==> config.mk <==
export PLATFORM = ihp-sg13g2
export DESIGN_NAME = if_stage
export DESIGN_NICKNAME = d
export VERILOG_FILES = /design/src/rtl/if_stage_pkg.sv /design/src/rtl/if_stage_pc_unit.sv /design/src/rtl/if_stage.sv
export SDC_FILE = /design/constraint.sdc
export NUM_CORES = 1
export LEC_CHECK = 0
export ABC_AREA = 1
export BUFFER_PORTS_ARGS = -buffer_cell sg13g2_buf_4
export CAP_MARGIN = 0
export CORE_AREA = 20 20 121 124
export CTS_CLUSTER_DIAMETER = 150
export DETAILED_ROUTE_END_ITERATION = 10
export DIE_AREA = 0 0 141 144
export PLACE_DENSITY = 0.85
export SLEW_MARGIN = 20
export SYNTH_ARGS = -nofsm -noshare
export SYNTH_HDL_FRONTEND = slang
export SYNTH_HIERARCHICAL = 1
export SYNTH_SLANG_ARGS = --single-unit
==> constraint.sdc <==
create_clock -name clk -period 1.55 [get_ports clk]
set_input_delay 0.31 -clock clk [delete_from_list [all_inputs] [get_ports clk]]
set_output_delay 0.31 -clock clk [all_outputs]
set_load 0.03 [all_outputs]
==> src/rtl/if_stage_pkg.sv <==
// Shared ISA definitions for the 16-bit pipelined processor: opcode
// encodings and the bubble word, common to the fetch stage and control decoder.
package if_stage_pkg;

  localparam int DATA_WIDTH = 16;
  localparam int ADDR_WIDTH = 8;
  localparam int OP_WIDTH   = 4;

  localparam logic [OP_WIDTH-1:0] OP_LW    = 4'b0000;
  localparam logic [OP_WIDTH-1:0] OP_SW    = 4'b0001;
  localparam logic [OP_WIDTH-1:0] OP_ADD   = 4'b0010;
  localparam logic [OP_WIDTH-1:0] OP_MOV   = 4'b0011;
  localparam logic [OP_WIDTH-1:0] OP_SUB   = 4'b0100;
  localparam logic [OP_WIDTH-1:0] OP_JMPZ  = 4'b0101;
  localparam logic [OP_WIDTH-1:0] OP_JUMP  = 4'b0110;
  localparam logic [OP_WIDTH-1:0] OP_STOP  = 4'b0111;
  localparam logic [OP_WIDTH-1:0] OP_ADDF  = 4'b1000;
  localparam logic [OP_WIDTH-1:0] OP_MULTF = 4'b1001;
  localparam logic [OP_WIDTH-1:0] OP_SLT   = 4'b1010;
  localparam logic [OP_WIDTH-1:0] OP_NOP   = 4'b1111;

  localparam logic [DATA_WIDTH-1:0] NOP_INSTR = 16'hF000;

  typedef enum logic {
    FETCH_RUN  = 1'b0,
    FETCH_HALT = 1'b1
  } fetch_state_t;

endpackage

==> src/rtl/if_stage_pc_unit.sv <==
// Program counter register with next-PC selection: redirect target, hold, or
// increment modulo 2^ADDR_WIDTH.
module pc_unit #(
  parameter int ADDR_WIDTH = 8
) (
  input  logic                  clk,
  input  logic                  rst,
  input  logic                  redirect,
  input  logic                  hold,
  input  logic [ADDR_WIDTH-1:0] redirect_pc,
  output logic [ADDR_WIDTH-1:0] pc
);

  // Redirect beats hold; the increment wraps naturally at the register width.
  always_ff @(posedge clk) begin
    if (rst) begin
      pc <= '0;
    end else if (redirect) begin
      pc <= redirect_pc;
    end else if (!hold) begin
      pc <= pc + ADDR_WIDTH'(1);
    end
  end

endmodule

==> src/rtl/if_stage.sv <==
// Instruction-fetch stage with IF/ID pipeline register, stall/redirect
// handling and a RUN/HALT controller that stops fetch after STOP.
module if_stage
  import if_stage_pkg::*;
#(
  parameter int                    DATA_WIDTH = 16,
  parameter int                    ADDR_WIDTH = 8,
  parameter int                    OP_WIDTH   = 4,
  parameter logic [DATA_WIDTH-1:0] NOP_INSTR  = 16'hF000
) (
  input  logic                  clk,
  input  logic                  rst,
  output logic [ADDR_WIDTH-1:0] imem_addr_o,
  input  logic [DATA_WIDTH-1:0] imem_data_i,
  input  logic                  stall_i,
  input  logic                  redirect_i,
  input  logic [ADDR_WIDTH-1:0] redirect_pc_i,
  output logic [DATA_WIDTH-1:0] instr_o,
  output logic [OP_WIDTH-1:0]   opcode_o,
  output logic [ADDR_WIDTH-1:0] pc_plus1_o,
  output logic                  valid_o,
  output logic                  halted_o,
  output logic [15:0]           fetch_cnt_o
);

  fetch_state_t          state, state_next;
  logic                  pc_redirect, pc_hold, ifid_load, ifid_flush;
  logic                  stop_seen;
  logic [ADDR_WIDTH-1:0] pc;

  pc_unit #(.ADDR_WIDTH(ADDR_WIDTH)) u_pc (
    .clk         (clk),
    .rst         (rst),
    .redirect    (pc_redirect),
    .hold        (pc_hold),
    .redirect_pc (redirect_pc_i),
    .pc          (pc)
  );

  assign imem_addr_o = pc;
  assign opcode_o    = instr_o[DATA_WIDTH-1 -: OP_WIDTH];
  assign stop_seen   = valid_o && (opcode_o == OP_WIDTH'(OP_STOP));
  assign halted_o    = (state == FETCH_HALT);

  always_ff @(posedge clk) begin
    if (rst) begin
      state <= FETCH_RUN;
    end else begin
      state <= state_next;
    end
  end

  // Per-cycle priority in RUN: redirect, then STOP (unless stalled), then stall, then fetch.
  always_comb begin
    state_next  = state;
    pc_redirect = 1'b0;
    pc_hold     = 1'b1;
    ifid_load   = 1'b0;
    ifid_flush  = 1'b0;
    case (state)
      FETCH_RUN: begin
        if (redirect_i) begin
          pc_redirect = 1'b1;
          ifid_flush  = 1'b1;
        end else if (stop_seen && !stall_i) begin
          state_next = FETCH_HALT;
          ifid_flush = 1'b1;
        end else if (!stall_i) begin
          pc_hold   = 1'b0;
          ifid_load = 1'b1;
        end
      end
      FETCH_HALT: begin
        ifid_flush = 1'b1;
      end
      default: begin
        state_next = FETCH_RUN;
      end
    endcase
  end

  // IF/ID register; a flush inserts a bubble but keeps the branch base and count.
  always_ff @(posedge clk) begin
    if (rst) begin
      instr_o     <= NOP_INSTR;
      pc_plus1_o  <= '0;
      valid_o     <= 1'b0;
      fetch_cnt_o <= '0;
    end else if (ifid_flush) begin
      instr_o <= NOP_INSTR;
      valid_o <= 1'b0;
    end else if (ifid_load) begin
      instr_o    <= imem_data_i;
      pc_plus1_o <= pc + ADDR_WIDTH'(1);
      valid_o    <= 1'b1;
      if (fetch_cnt_o != 16'hFFFF) begin
        fetch_cnt_o <= fetch_cnt_o + 16'd1;
      end
    end
  end

endmodule

# Word-level counts from Yosys, hierarchy flattened
# Cells that the tools add are included.
# word_totals
regBits	50
inputBits	28
out_inout_bits	54
word_cells	36
# op_classes
n_addsub	2
n_eq_ne	3
n_mux	17
bitwise_logic	2
n_reduce_logical	6
# op_table
op	count
16-bit by 1-bit adder with 16-bit output, second input constant	1
8-bit 2-to-1 mux	2
16-bit inequality test, second input constant	1
1-bit 2-to-1 mux	14
8-bit by 1-bit adder with 8-bit output, second input constant	1
4-bit by 3-bit equality test with 1-bit output, second input constant	1
3-bit AND reduction	1
1-bit logical AND	2
2-bit inequality test, second input constant	1
1-bit inverter	2
1-bit one-hot mux with 2 select lines	1
2-bit AND reduction	1
2-bit OR reduction	1
1-bit logical NOT	1

# Longest topological paths before layout
# logic_depth
ltp_word	8
ltp_mapped	12
ltp_nobuf	11

# By module
# Netlist, hierarchy kept.
# modules_own_cells
module	instances	cells_per_inst	area_each_um2	seq_area_each_um2
if_stage	1	248	3935.4	2057.5
pc_unit	1	57	832.6	391.9

# Worst setup path before layout
# No wires, ideal clock.
# synth_timing
path_kind	reg-to-reg
startpoint	register fetch_cnt_o[0]
endpoint	register fetch_cnt_o[9]
setup_ns	0.118
arrival_time_ns	1.654
required_time_ns	1.432
slack_ns	-0.222
stages_incl_launch_ff	13
n_path_buf	1
synth_period_minus_slack_ns	1.772
path_cell_list	dfrbpq_1 -> nand2_2 -> nor3_2 -> nand4_1 -> nor3_2 -> nand4_1 -> nor3_2 -> nand3_1 -> buf_4 -> nand2_2 -> inv_8 -> nor2_2 -> nor2_2
# synth_via
elab_chain_len	2
word_cells_on_any_way	3
cone_classes	add/sub (1); eq/ne (1); reduce/logical (1)
# synth_lines
element	line	text
start: declaration	if_stage.sv:23	output logic [15:0] fetch_cnt_o
start signal: assignment	if_stage.sv:97	fetch_cnt_o <= fetch_cnt_o + 16'd1;
parallel branches: the longest is 2 deep, another holds 16-bit by 1-bit adder with 16-bit output	-	
# Parallel ways; which one is timed is not known.
# A chain may end at the register's enable or synchronous reset.

# Worst setup path after layout
# layout_timing
startpoint	register fetch_cnt_o[2]
endpoint	register fetch_cnt_o[12]
# The elaborated chain is that of the path after synthesis.

==> impl_metrics.csv <==
group,metric,value,unit
logic_synthesis,synth_top_area_cell,"dfrbpq_1",
logic_synthesis,netlist_area,4770,sq um
logic_synthesis,synth_seq_area_share,51.4,%
setup_path,crit_required,1.67,ns
sta,hold_violations,0,
sta,fmax,0.643,GHz
global_route,grt_pass1_wl,17100,um
flow_run,maxCapViolCount,0,
cells_and_area,instances_no_fill,482,
cells_and_area,layout-drive-gt1-share,29.5,%
setup_path,arrival,1.67,ns
sta,fin_crit_sh,100,%
floorplanning,fp.dieH,144,um
logic_synthesis,synthesis.instances,305,
floorplanning,fp.coreArea,9910,sq um
logic_synthesis,yosys_most_used_dff,"dfrbpq_1",
cells_and_area,diodes,0,
logic_synthesis,synth_top_cell_area_share,51.4,%
sta,rsz0062_at_grt,"true",
min_path,min_path_type,"input pin to flop",
clocking,cts_buffer_depth,2,
clocking,cts.clk_slew.worst_paths,0.05,ns
sta,worst_slack,-0.00458,ns
cells_and_area,fin_nets,506,
logic_synthesis,ys_top_cells_by_area,"dfrbpq_1 51%, a21oi_1 7.6%, o21ai_1 5.3%, xnor2_1 4.6%, nand3_1 4.6%",
clocking,cts_buffers,9,
logic_synthesis,synth-seq-cells,50,
global_route,grt_pass1_vias,2558,
sta,setup_viol,1,
floorplanning,fp.dieW,141,um
global_route,grt_use_total,7.50,%
drt,drt_iter0_markers,209,
floorplanning,num_rows,26,
drt,ant_nets,0,
drt,drcViolationCount,0,
sta,period_needed,1.55,ns
floorplanning,dieArea,20300,sq um
global_route,grt_max_degree,9,
place,pre_cts_slack,-0.123,ns
floorplanning,io_pins,82,
cells_and_area,area_growth_syn_to_layout,43.0,%
setup_path,cp-end-kind,"flop",
logic_synthesis,ys_warn_count,4,
drt,vias,2504,
floorplanning,start_util,48.1,%
power_and_ir_drop,p_leak,242,nW
drt,via_per_inst,5.20,
drt,dr.pass1.iters,5,
sta,skew,0.00665,ns
logic_synthesis,ys_types,26,
sta,drv_slew,0,
sta,relSlewSlack,87.6,%
place,dpl.hpwl,8550,um
place,globalplace.congestion,0.513,
logic_synthesis,syn_avg_cell_area,15.6,sq um
setup_path,start_kind,"flop",
logic_synthesis,synthTopCellsByCount,"50 x dfrbpq_1, 40 x a21oi_1, 39 x inv_1",
logic_synthesis,synth.most_common_cell,"dfrbpq_1",
run_status,violations,"negative setup slack",
place,port_buffers,81,
clocking,cts_tree,"done",
sta,drv_fanout,0,
place,dp_cells,449,
sta,tightest_slew,0.312,ns
clocking,clk_root_buffer_cell,"buf_4",
setup_path,crit_fanout,4,
run_status,status,"complete, but fails checks",
clocking,cts.sinks,50,
drt,avgRoutedWirePerCell,22.5,um
global_route,antenna_found_initial,0,
floorplanning,n_tap_cell,0,
setup_path,critPathKind,"flop to flop",
clocking,cts_max_level,3,
clocking,insertion_delay,0.24,ns
power_and_ir_drop,pwr_density_cell,393,nW/um^2
drt,routed_wl,10800,um
global_route,grt_remaining_overflow,0,
power_and_ir_drop,ir_drop,5.27,mV
metal layers:
metal	vias to the layer above	global-route usage [%]	wire length [um]	share of wire (%)
Metal4	3	0	343	3.2
Metal5	-	0	47	0.43
Metal3	62	10.7	4500	41
Metal1	1344	-	-	-
Metal2	1095	20.3	5960	55
power by group:
| group | internal [W] | total, W | switching (W) |
|---|---|---|---|
| Clock | 0.000226 | 0.000519 | 0.000293 |
| Combinational | 0.000148 | 0.000336 | 0.000188 |
| Sequential | 0.00179 | 0.00182 | 0.0000322 |
| Total | 0.00216 | 0.00268 | 0.000514 |
cell usage in the layout, fill, tap and decap left out, drive strengths merged:
cell / n
a21o: 1
nor3: 7
xor2: 2
a22oi: 6
inv: 46
a21oi: 40
nor2: 32
o21ai: 28
dfrbpq: 50
nand2: 28
xnor2: 15
nand4: 3
tiehi: 50
nor2b: 1
nand3b: 2
nand3: 24
nand2b: 6
a221oi: 2
buf: 139
kinds of logic after synthesis:
logic type | synth area share, %
simple gates | 20.2
compound gates | 15.2
buf+inv | 7.80
flops | 51.4
xor+xnor | 5.18
other cells | 0.304
per-stage QoR:
| stage | power [W] | instance area, sq um | hold slack [ns] | TNS (ns) | utilization (%) |
|---|---|---|---|---|---|
| after floorplan | 0.00202 | 5130 | 0.335 | -2.13 | - |
| after global placement | 0.00216 | 6400 | 0.279 | 0 | 64.6 |
| after detailed placement | 0.00217 | 6400 | 0.284 | -1.29 | 64.6 |
| after CTS | 0.00269 | 6780 | 0.226 | -0.145 | 68.4 |
| after global routing | 0.00277 | 6820 | 0.214 | -1.80 | 68.8 |
| final | 0.00268 | 6820 | 0.234 | -0.00458 | 68.8 |
layout make-up:
cell class | instances | area (sq um)
tie | 50 | 363
timing repair buffer | 130 | 1620
sequential | 50 | 2460
inverter | 40 | 238
clock buffer | 9 | 131
multi-input combinational | 197 | 1980
clock inverter | 6 | 32.7
fill | 477 | 3090
flip-flops by register name, indices dropped and copies added (netlist names):
register,count
fetch_cnt_o,16
instr_o,16
pc_plus1_o,8
u_pc/pc,8
halted_o,1
valid_o,1
path summary, 6_finish.rpt:
path	start	endpoint	slack, ns	cells after the start
worst max-delay path	fetch_cnt_o[2]	fetch_cnt_o[12]	-0.005	12
worst min-delay path	rst	fetch_cnt_o[11]	0.23	2
worst max register to register	fetch_cnt_o[2]	fetch_cnt_o[12]	-0.005	12
worst min register to register	instr_o[2]	instr_o[2]	0.29	2
timing repair:
action	in CTS	in global routing
hold buffers	0	0
resized for setup	13	6
setup endpoints to repair	14	16
setup buffers	17	3
pin swaps	17	11
worst max-delay path, cell delays in order, from the launching register on:
cell and delay, ns:
dfrbpq_2 0.22, inv_4 0.04, nor3_2 0.10, nand4_1 0.18, nor3_2 0.16, nand4_1 0.16
nor3_2 0.11, nand3_1 0.10, buf_1 0.10, nand2_2 0.07, buf_8 0.10, nand2_2 0.05
a21oi_2 0.07
Power figures use the tool's default switching activity.
